<file path="src/rtl/key_entry_ctrl_if.sv">
// Raw key/button inputs and conditioned strobes between the front panel
// and the combination-lock core.
interface key_entry_if;
    logic [3:0] sw_raw;
    logic       btn_cmp_raw;
    logic       btn_lock_raw;
    logic       A;
    logic       B;
    logic       C;
    logic       D;
    logic       encmp;
    logic       enlock;
    logic       busy;

    modport master (
        output sw_raw, btn_cmp_raw, btn_lock_raw,
        input  A, B, C, D, encmp, enlock, busy
    );

    modport slave (
        input  sw_raw, btn_cmp_raw, btn_lock_raw,
        output A, B, C, D, encmp, enlock, busy
    );
endinterface

</file>
<file path="src/rtl/key_entry_ctrl.sv">
// Synchronizes and debounces the key switches and buttons, then issues
// rate-limited compare strobes and lock strobes to the lock core.
module key_entry_ctrl #(
    parameter int DEB_CYCLES     = 20,
    parameter int SETTLE_CYCLES  = 8,
    parameter int HOLDOFF_CYCLES = 50
) (
    input  logic         clk,
    input  logic         rst,
    key_entry_if.slave   kif
);

    localparam int DCW  = $clog2(DEB_CYCLES + 1);
    localparam int FMAX = (SETTLE_CYCLES > HOLDOFF_CYCLES) ? SETTLE_CYCLES : HOLDOFF_CYCLES;
    localparam int FCW  = $clog2(FMAX + 1);

    typedef enum logic [1:0] {IDLE, SETTLE, FIRE, HOLDOFF} state_t;

    logic [5:0]     raw;
    logic [5:0]     sync_p0;
    logic [5:0]     sync_p1;
    logic [5:0]     deb;
    logic [1:0]     btn_d;
    logic [DCW-1:0] deb_cnt [6];

    logic           cmp_edge;
    logic           lock_edge;
    logic [3:0]     sw_deb;
    logic [3:0]     sw_q;

    state_t         state;
    state_t         state_nx;
    logic [FCW-1:0] cnt;
    logic [FCW-1:0] cnt_nx;
    logic           encmp_q;
    logic           enlock_q;

    assign raw = {kif.btn_lock_raw, kif.btn_cmp_raw, kif.sw_raw};

    // Two-flop synchronizer, then one debouncer per input
    always_ff @(posedge clk or posedge rst) begin
        if (rst) begin
            sync_p0 <= '0;
            sync_p1 <= '0;
            deb     <= '0;
            btn_d   <= '0;
            for (int i = 0; i < 6; i++) deb_cnt[i] <= '0;
        end else begin
            sync_p0 <= raw;
            sync_p1 <= sync_p0;
            btn_d   <= deb[5:4];
            for (int i = 0; i < 6; i++) begin
                if (sync_p1[i] == deb[i]) begin
                    deb_cnt[i] <= '0;
                end else if (deb_cnt[i] == DCW'(DEB_CYCLES - 1)) begin
                    deb[i]     <= ~deb[i];
                    deb_cnt[i] <= '0;
                end else begin
                    deb_cnt[i] <= deb_cnt[i] + 1'b1;
                end
            end
        end
    end

    assign sw_deb    = deb[3:0];
    assign cmp_edge  = deb[4] & ~btn_d[0];
    assign lock_edge = deb[5] & ~btn_d[1];

    always_comb begin
        state_nx = state;
        cnt_nx   = cnt;
        case (state)
            IDLE: begin
                if (cmp_edge) begin
                    state_nx = SETTLE;
                    cnt_nx   = '0;
                end
            end
            SETTLE: begin
                // sw_q lags sw_deb by one cycle here, so a mismatch is a fresh change
                if (sw_deb != sw_q) begin
                    cnt_nx = '0;
                end else if (cnt == FCW'(SETTLE_CYCLES - 1)) begin
                    state_nx = FIRE;
                end else begin
                    cnt_nx = cnt + 1'b1;
                end
            end
            FIRE: begin
                state_nx = HOLDOFF;
                cnt_nx   = '0;
            end
            HOLDOFF: begin
                if (cnt == FCW'(HOLDOFF_CYCLES - 1)) begin
                    state_nx = IDLE;
                    cnt_nx   = '0;
                end else begin
                    cnt_nx = cnt + 1'b1;
                end
            end
            default: begin
                state_nx = IDLE;
                cnt_nx   = '0;
            end
        endcase
        // A lock press overrides everything, including a compare arriving the same cycle
        if (lock_edge) begin
            state_nx = IDLE;
            cnt_nx   = '0;
        end
    end

    always_ff @(posedge clk or posedge rst) begin
        if (rst) begin
            state    <= IDLE;
            cnt      <= '0;
            encmp_q  <= 1'b0;
            enlock_q <= 1'b0;
            sw_q     <= '0;
        end else begin
            state    <= state_nx;
            cnt      <= cnt_nx;
            encmp_q  <= (state_nx == FIRE);
            enlock_q <= lock_edge;
            if (state != FIRE) sw_q <= sw_deb;
        end
    end

    assign kif.A      = sw_q[0];
    assign kif.B      = sw_q[1];
    assign kif.C      = sw_q[2];
    assign kif.D      = sw_q[3];
    assign kif.encmp  = encmp_q;
    assign kif.enlock = enlock_q;
    assign kif.busy   = (state != IDLE);

endmodule

</file>
<file path="src/flat_wrapper.sv">
// flat-port wrapper written by rule: the top's interface ports become plain ports
module key_entry_ctrl_flat 
#(
    parameter int DEB_CYCLES     = 20,
    parameter int SETTLE_CYCLES  = 8,
    parameter int HOLDOFF_CYCLES = 50
)
  (clk, rst, kif_sw_raw, kif_btn_cmp_raw, kif_btn_lock_raw, kif_A, kif_B, kif_C, kif_D, kif_encmp, kif_enlock, kif_busy);
  key_entry_if kif_i ();
  input  logic clk;
  input  logic rst;
  input wire logic [$bits(kif_i.sw_raw)-1:0] kif_sw_raw;
  input wire logic [$bits(kif_i.btn_cmp_raw)-1:0] kif_btn_cmp_raw;
  input wire logic [$bits(kif_i.btn_lock_raw)-1:0] kif_btn_lock_raw;
  output wire logic [$bits(kif_i.A)-1:0] kif_A;
  output wire logic [$bits(kif_i.B)-1:0] kif_B;
  output wire logic [$bits(kif_i.C)-1:0] kif_C;
  output wire logic [$bits(kif_i.D)-1:0] kif_D;
  output wire logic [$bits(kif_i.encmp)-1:0] kif_encmp;
  output wire logic [$bits(kif_i.enlock)-1:0] kif_enlock;
  output wire logic [$bits(kif_i.busy)-1:0] kif_busy;
  assign kif_i.sw_raw = kif_sw_raw;
  assign kif_i.btn_cmp_raw = kif_btn_cmp_raw;
  assign kif_i.btn_lock_raw = kif_btn_lock_raw;
  assign kif_A = kif_i.A;
  assign kif_B = kif_i.B;
  assign kif_C = kif_i.C;
  assign kif_D = kif_i.D;
  assign kif_encmp = kif_i.encmp;
  assign kif_enlock = kif_i.enlock;
  assign kif_busy = kif_i.busy;
  key_entry_ctrl #(.DEB_CYCLES(DEB_CYCLES), .SETTLE_CYCLES(SETTLE_CYCLES), .HOLDOFF_CYCLES(HOLDOFF_CYCLES)) u_core (.clk(clk), .rst(rst), .kif(kif_i));
endmodule
</file>
<file path="config.mk">
export PLATFORM = asap7
export DESIGN_NAME = key_entry_ctrl_flat
export DESIGN_NICKNAME = d
export VERILOG_FILES = /design/src/rtl/key_entry_ctrl_if.sv /design/src/rtl/key_entry_ctrl.sv /design/src/flat_wrapper.sv
export SDC_FILE = /design/constraint.sdc
export NUM_CORES = 1
export LEC_CHECK = 0
export ABC_AREA = 1
export BUFFER_PORTS_ARGS = -buffer_cell BUFx4_ASAP7_75t_R
export CAP_MARGIN = 20
export CORE_MARGIN = 1
export CORE_UTILIZATION = 40
export CORNER = BC
export CTS_CLUSTER_DIAMETER = 50
export DETAILED_ROUTE_END_ITERATION = 10
export GPL_ROUTABILITY_DRIVEN = 1
export PLACE_DENSITY = 0.7
export SYNTH_ARGS = -nofsm -noshare
export SYNTH_HDL_FRONTEND = slang
export SYNTH_SLANG_ARGS = --single-unit
</file>
<file path="constraint.sdc">
# times in ps, capacitances in fF
create_clock -name clk -period 370 [get_ports clk]
set_input_delay 55.5 -clock clk [delete_from_list [all_inputs] [get_ports clk]]
set_output_delay 55.5 -clock clk [all_outputs]
set_load 2 [all_outputs]
</file>
==> impl_metrics.ini, run 1 <==
[cts]
cts_resized = 0
clock_tree.root_cell = BUFx4
cts_sinks = 64
htreeDepth = 3
ctsHoldBuffers = 0
clk_pin_slew_ps = 16
postCtsSetupRepairBufs = 0
clk_latency_ps = 46
cts_buffers = 9
cts_tree = done
clockBufferDepth = 2

[pwr]
p_int_w = 0.000313
p_seq_share_pct = 41.6
pwr-share-clk_pct = 50.6
ir_drop_uv = 2550
power.density_nw_per_um2 = 7960
fin_total_pwr_w = 0.000431
power.switching_w = 0.000117
p_comb_share_pct = 7.8
power.share.switching_pct = 27.2
power.leakage_nw = 25.0

[global_routing]
first_global_vias = 2533
track_usage_pct = 5.09
grt-ovfl-total = 0
grt_first_pass_wirelength_um = 1070
grt_max_degree = 65

[synth]
synth_cells = 303
synth_area_um2 = 46.1
ys.warnings.count = 1
ys_top_cells_by_count = DFFASRHQNx1 (64), INVx1 (55), NOR2x1 (32), NAND2x1 (25), AND3x1 (23)
synth.top_cell.area_share_pct = 52.6
synth.area.top_cells = DFFASRHQNx1 (53%), NOR2x1 (6.1%), XNOR2x2 (5.6%)
ys_ff_latch = 64
yosysMostFrequentCell = DFFASRHQNx1
async_reset_ff_share_pct = 100
ys_seq_area_share_pct = 52.6
yosysUniqueCellTypes = 25
synth_comb_area_leader = simple AND/OR/NAND/NOR gates
yosys.area_share.xor_xnor_pct = 7.43
ys.flop_type = DFFASRHQNx1
yosysTopAreaCell = DFFASRHQNx1
synth_compound_area_share_pct = 7.97
synth_simple_gate_area_share_pct = 24.9
synthAdderAreaFrac_pct = 0
avgSynthCellArea_um2 = 0.152

[sta]
fin_crit_ps = 204
hold_viol = 0
tightest_slew_ps = 196
skew_ps = 2.83
relSlewSlack_pct = 38.9
max_freq_mhz = 4900
drv_slew = 0
setup_viol = 0
tns_ps = 0
post-route-period-util_pct = 55.2
grt_setup_unrepaired = false

[floorplan]
rows = 39
coreArea_um2 = 113
die-area_um2 = 162
die_h_um = 12.7
die_w_um = 12.7
pin_count = 15
start_util_pct = 40.9

[setup_path]
slowest_delay_ps = 62
end_kind = primary output
crit_arrival_ps = 149
cp-start-kind = register
required_ps = 315
cp_max_fo = 5
setup.worst_path.class = register to primary output
crit_chain = NAND2x1 > BUFx4
slowest_stage = DFFASRHQNx1

[layout]
fillCellCount = 588
drive_gt1_share_pct = 19.6
final_util_pct = 48.1
fin_cells = 471
finalInstanceArea_um2 = 54.2
area_growth_syn_to_layout_pct = 17.5
nNetsFinal = 396
antenna_cells = 0

[placed_design]
placed_area_um2 = 52.2
hpwlAfterDp_um = 443
dpl.cell_count = 455
gp_congestion = 0.559
port_buffers = 14

[route]
vias_per_cell = 5.54
vias = 2611
drt_iter0_drc = 57
first_pass_iters = 3
post_drt_wl_per_cell_um = 1.30
drc = 0
wl_m4_um = 34
wl_m2_um = 238
postRouteAntennaNets = 0
route.m3.wl_um = 316
totalWireLength_um = 610

[flow_run]
drv_cap = 0

[worst_hold_path]
min_path_type = input port to register

[run_status]
outcome = complete, no violations
[logic make-up after synthesis]
group                     count (synthesis)
AOI/OAI and AO/OA                        36
other                                     1
and+or+nand+nor                         119
DFF                                      64
buffers and inverters                    62
xor gates and xnor gates                 21
[flip-flops by register name, summed over array words and instances (netlist names)]
register and flops:
u_core.btn_d 2, u_core.cnt 6, u_core.deb 6, u_core.deb_cnt 30
u_core.kif.encmp 1, u_core.kif.enlock 1, u_core.state 2, u_core.sw_q 4
u_core.sync_p0 6, u_core.sync_p1 6
[routing by layer]
layer / up-vias / global-route usage (%) / part of all wire, %
M1: 1040 / - / -
M2: 1462 / 10.6 / 39
M3: 90 / 10.2 / 52
M4: 19 / 1.86 / 5.6
M5: 0 / 2.42 / 3.4
M6: 0 / 0 / 0
M7: - / 0 / 0
[through the flow]
step                      hold WS [ps]  worst slack (ps)
after global placement            31.5               198
after detailed placement          31.4               195
after floorplan                   30.8               201
final                             12.1               166
after CTS                         10.9               163
after global routing              8.33               160
[worst max-delay path, delay by kind of cell, from the launching register on]
family / cells / cell delay, ps
DFF: 1 / 62
buffers and inverters: 1 / 22
and+or+nand+nor: 1 / 18
[cell usage in the layout, fill, tap and decap left out]
cell / instances
AND2x2: 13
AND3x1: 23
AND4x1: 6
AO21x1: 16
AOI21x1: 8
BUFx12: 1
BUFx2: 1
BUFx4: 23
BUFx8: 4
DFFASRHQNx1: 64
INVx1: 54
INVx11: 1
INVx2: 2
INVx3: 3
NAND2x1: 25
NAND2x2: 4
NAND3x1: 4
NOR2x1: 32
NOR2x2: 4
NOR3x1: 2
OA21x2: 4
OAI21x1: 8
OR4x1: 6
TIEHIx1: 64
XNOR2x2: 16
XOR2x1: 4
XOR2x2: 1
[worst paths after layout]
check	startpoint	endpoint	slack (ps)	cells after the start
worst max-delay path	u_core.state[1]	kif_busy	166	2
worst min-delay path	kif_sw_raw[2]	u_core.sync_p0[2]	12	1
worst max register to register	u_core.cnt[0]	u_core.cnt[5]	191	7
worst min register to register	u_core.sync_p0[0]	u_core.sync_p1[0]	32	1
max in group asynchronous	rst	u_core.cnt[1]	274	2
min in group asynchronous	rst	u_core.sync_p0[4]	61	2
[layout make-up]
class,count,area [um2],area share (%)
inverter,59,2.81,5.20
multi-input combinational,176,18.6,34.3
timing repair buffer,14,1.43,2.64
tie,64,2.80,5.17
sequential,64,24.3,44.8
clock inverter,1,0.0729,0.135
tap,78,2.27,4.20
clock buffer,15,1.92,3.55
[power groups by stage]
stage / Clock (W) / Combinational [W] / Sequential [W]
floorplan: 0 / 0.0000294 / 0.000183
global placement: 0 / 0.0000332 / 0.000184
detailed placement: 0 / 0.0000336 / 0.000184
CTS: 0.000221 / 0.0000338 / 0.000180
global route: 0.000229 / 0.0000361 / 0.000180
finish: 0.000218 / 0.0000337 / 0.000179
Power figures use the tool's default switching activity.
==> run 2, diff against run 1 <==
- clock period: 370 -> 190 ps (I/O delays scaled with it)
==> impl_metrics.ini, run 2 (synthesis gave the netlist of run 1 again) <==
[route]
vias_per_cell = 5.51
postRouteAntennaNets = 0
totalWireLength_um = 619
post_drt_wl_per_cell_um = 1.27
drc = 0
first_pass_iters = 3
drt_iter0_drc = 48
vias = 2685

[cts]
clockBufferDepth = 2
clk_pin_slew_ps = 14
cts_resized = 0
cts_sinks = 64
clk_latency_ps = 45
cts_tree = done
htreeDepth = 3
clock_tree.root_cell = BUFx4
cts_buffers = 9

[setup_path]
required_ps = 162
cp-start-kind = register
crit_arrival_ps = 146
end_kind = primary output
setup.worst_path.class = register to primary output
cp_max_fo = 3

[floorplan]
pin_count = 15
die-area_um2 = 162
start_util_pct = 40.9
coreArea_um2 = 113
die_w_um = 12.7
die_h_um = 12.7
rows = 39

[layout]
largest_reg_flops = 30
nNetsFinal = 414
antenna_cells = 0
fin_cells = 487
finalInstanceArea_um2 = 55.2
final_cell_mix = DFFASRHQNx1 (64), TIEHIx1 (64), INVx1 (54)
area_growth_syn_to_layout_pct = 19.6
regMostFlops = u_core.deb_cnt
drive_gt1_share_pct = 22.7

[placed_design]
placed_area_um2 = 52.7
place_ws_ps = 21.7
dpl.cell_count = 460
gp_congestion = 0.562
port_buffers = 14
hpwlAfterDp_um = 468

[sta]
hold_slack_ps = 9.72
tns_ps = 0
relSlewSlack_pct = 76.4
tightest_slew_ps = 75.5
fin_crit_ps = 175
grt_setup_unrepaired = false
setup_ws_ps = 15.0
setup_viol = 0
drv_slew = 0
hold_viol = 0
skew_ps = 2.46
post-route-period-util_pct = 92.1
max_freq_mhz = 5710

[worst_hold_path]
min_path_type = input port to asynchronous set/reset pin

[global_routing]
first_global_vias = 2649
grt_first_pass_wirelength_um = 1110
grt_max_degree = 48
track_usage_pct = 5.19
grt-ovfl-total = 0

[flow_run]
drv_cap = 0

[pwr]
power.density_nw_per_um2 = 14100
ir_drop_uv = 4250
power.leakage_nw = 25.9

[run_status]
outcome = complete, no violations
run 2: cell count changes in the layout (fill, tap and decap cells not counted):
cell / change
BUFx2: +15
BUFx3: +4
BUFx6f: +1
BUFx8: -3
INVx3: -1
run 2: where the power goes:
part	internal, W	total [W]	leakage (nW)	switching, W
Sequential	0.000336	0.000349	6.75	0.0000134
Clock	0.000191	0.000354	1.20	0.000163
Combinational	0.0000297	0.0000735	17.9	0.0000437
Total	0.000557	0.000777	25.9	0.000220
run 2: stage by stage:
step                power (W)  utilization (%)
floorplan            0.000413                -
global placement     0.000424             46.8
detailed placement   0.000425             46.8
CTS                  0.000784             49.0
global route         0.000804             49.0
finish               0.000777             49.0
run 2: final timing paths:
| kind | start | to | slack (ps) | depth (start not counted) |
|---|---|---|---|---|
| min in group clk | kif_btn_cmp_raw | u_core.sync_p0[4] | 11 | 3 |
| setup / recovery | u_core.state[1] | kif_busy | 15 | 3 |
| hold reg to reg | u_core.sync_p0[1] | u_core.sync_p1[1] | 31 | 1 |
| max in group asynchronous | rst | u_core.deb_cnt[21] | 117 | 4 |
| hold / removal | rst | u_core.sync_p0[4] | 10 | 3 |
| setup reg to reg | u_core.deb[2] | u_core.cnt[1] | 20 | 6 |
run 2: critical path, stage by stage (launching register included):
cell and delay (ps):
DFFASRHQNx1 49, BUFx3 22, NAND2x1 11, BUFx4 20
run 2: routing by layer:
layer	wire [um]	up-vias	part of all wire, %	track usage, %
M1	-	1072	-	-
M6	0	0	0	0
M2	252	1504	41	11.1
M3	311	88	50	10.4
M4	37	21	6.0	1.90
M5	19	0	3.1	2.17
M7	0	-	0	0
run 2: layout make-up:
class	count	area, um2
fill	567	57.4
sequential	64	24.3
multi-input combinational	176	18.6
timing repair buffer	32	2.87
inverter	59	2.81
tie	64	2.80
tap	78	2.27
clock buffer	14	1.55
run 2: timing repair:
action	4_1_cts	5_1_grt
hold buffers	13	0
endpoints found under the hold margin	18	0
setup buffers	0	0
==> run 3, diff against run 2 <==
- CORE_MARGIN: 1 -> 0.75
- clock period: 190 -> 210 ps (I/O delays scaled with it)
==> impl_metrics.ini, run 3 (synthesis gave the netlist of run 1 again) <==
[floorplan]
pin_count = 15
die_h_um = 12.2
die_w_um = 12.2
start_util_pct = 40.9
die-area_um2 = 150
rows = 39
coreArea_um2 = 113

[sta]
setup_ws_ps = 30.7
post-route-period-util_pct = 85.4
hold_viol = 0
hold_slack_ps = 3.40
skew_ps = 2.62
tns_ps = 0
setup_viol = 0
grt_setup_unrepaired = false
drv_slew = 0
relSlewSlack_pct = 78.0
tightest_slew_ps = 70.5
max_freq_mhz = 5580
fin_crit_ps = 179

[route]
first_pass_iters = 3
vias = 2661
drc = 0
vias_per_cell = 5.49
post_drt_wl_per_cell_um = 1.27
drt_iter0_drc = 18
postRouteAntennaNets = 0
totalWireLength_um = 616

[global_routing]
grt_max_degree = 44
first_global_vias = 2728
grt_first_pass_wirelength_um = 1130
grt-ovfl-total = 0
track_usage_pct = 5.79

[cts]
postCtsSetupRepairBufs = 0
cts_tree = done
clockBufferDepth = 2
cts_sinks = 64
clk_pin_slew_ps = 15
cts_buffers = 9
htreeDepth = 3
clk_latency_ps = 46
clock_tree.root_cell = BUFx4

[placed_design]
place_ws_ps = 35.2
hpwlAfterDp_um = 460
placed_area_um2 = 52.4
port_buffers = 14
gp_congestion = 0.560

[pwr]
power.leakage_nw = 26.1
power.density_nw_per_um2 = 14500
ir_drop_uv = 4590

[setup_path]
end_kind = primary output
slowest_delay_ps = 48
crit_chain = BUFx3 > NAND2x1 > BUFx4
cp-start-kind = register
setup.worst_path.class = register to primary output
cp_max_fo = 4
crit_arrival_ps = 148
slowest_stage = DFFASRHQNx1
required_ps = 179

[worst_hold_path]
min_path_type = input port to asynchronous set/reset pin

[flow_run]
drv_cap = 0

[layout]
regMostFlops = u_core.deb_cnt
final_cell_mix = DFFASRHQNx1 (64), TIEHIx1 (64), INVx1 (54)
fillCellCount = 594
largest_reg_flops = 30
drive_gt1_share_pct = 22.4
nNetsFinal = 410
finalInstanceArea_um2 = 55.5
antenna_cells = 0
area_growth_syn_to_layout_pct = 20.4

[run_status]
outcome = complete, no violations
## run 3: cell types whose count changed in the layout (fill, tap and decap cells not counted)
| cell | delta |
|---|---|
| BUFx12 | +2 |
| BUFx2 | -3 |
| BUFx3 | -3 |
| BUFx8 | +2 |
## run 3: what timing repair did
action                                 in CTS  in global routing
endpoints found under the hold margin       6                  0
gates resized for setup                     0                  0
hold buffers                               12                  0
## run 3: layout make-up
class	count	area [um2]	area share [%]
flip-flops and latches	64	24.3	43.7
multi-input cells	176	18.6	33.5
inverters	59	2.81	5.07
tie cells	64	2.80	5.04
repair buffers	28	2.54	4.57
well taps	78	2.27	4.10
clock buffers	16	2.22	3.99
## run 3: report_power, final
part	switching [W]	internal (W)
registers	0.0000124	0.000303
logic	0.0000391	0.0000263
clock network	0.000158	0.000267
total	0.000210	0.000597
## run 3: worst paths after layout
| path | start | endpoint | slack, ps | cells past startpoint |
|---|---|---|---|---|
| max | u_core.state[1] | kif_busy | 31 | 3 |
| min | rst | u_core.btn_d[0] | 3 | 2 |
| max reg2reg | u_core.cnt[0] | u_core.cnt[5] | 33 | 7 |
| min reg2reg | u_core.sync_p0[3] | u_core.sync_p1[3] | 30 | 1 |
| max in group asynchronous | rst | u_core.sync_p0[1] | 146 | 3 |
| min in group clk | kif_sw_raw[2] | u_core.sync_p0[2] | 13 | 3 |
## run 3: stage by stage
step / total power, W / utilization [%] / cells
after floorplan: 0.000374 / - / 366
after global placement: 0.000383 / 46.5 / 457
after detailed placement: 0.000384 / 46.5 / 457
after CTS: 0.000811 / 49.3 / 485
after global routing: 0.000833 / 49.3 / 485
final: 0.000806 / 49.3 / 485
## run 3: per-layer routing
| metal | part of all wire, % | vias up | routed length [um] | track usage [%] |
|---|---|---|---|---|
| M1 | - | 1067 | - | - |
| M2 | 39 | 1489 | 240 | 12.3 |
| M3 | 52 | 83 | 323 | 11.8 |
| M4 | 5.4 | 22 | 33 | 1.95 |
| M5 | 2.9 | 0 | 18 | 2.41 |
| M6 | 0 | 0 | 0 | 0 |
| M7 | 0 | - | 0 | 0 |
## run 3: critical path: cells and delay by family (launching register included)
family	cells	cell delay (ps)
and+or+nand+nor	1	11
buffers and inverters	2	42
DFF	1	48
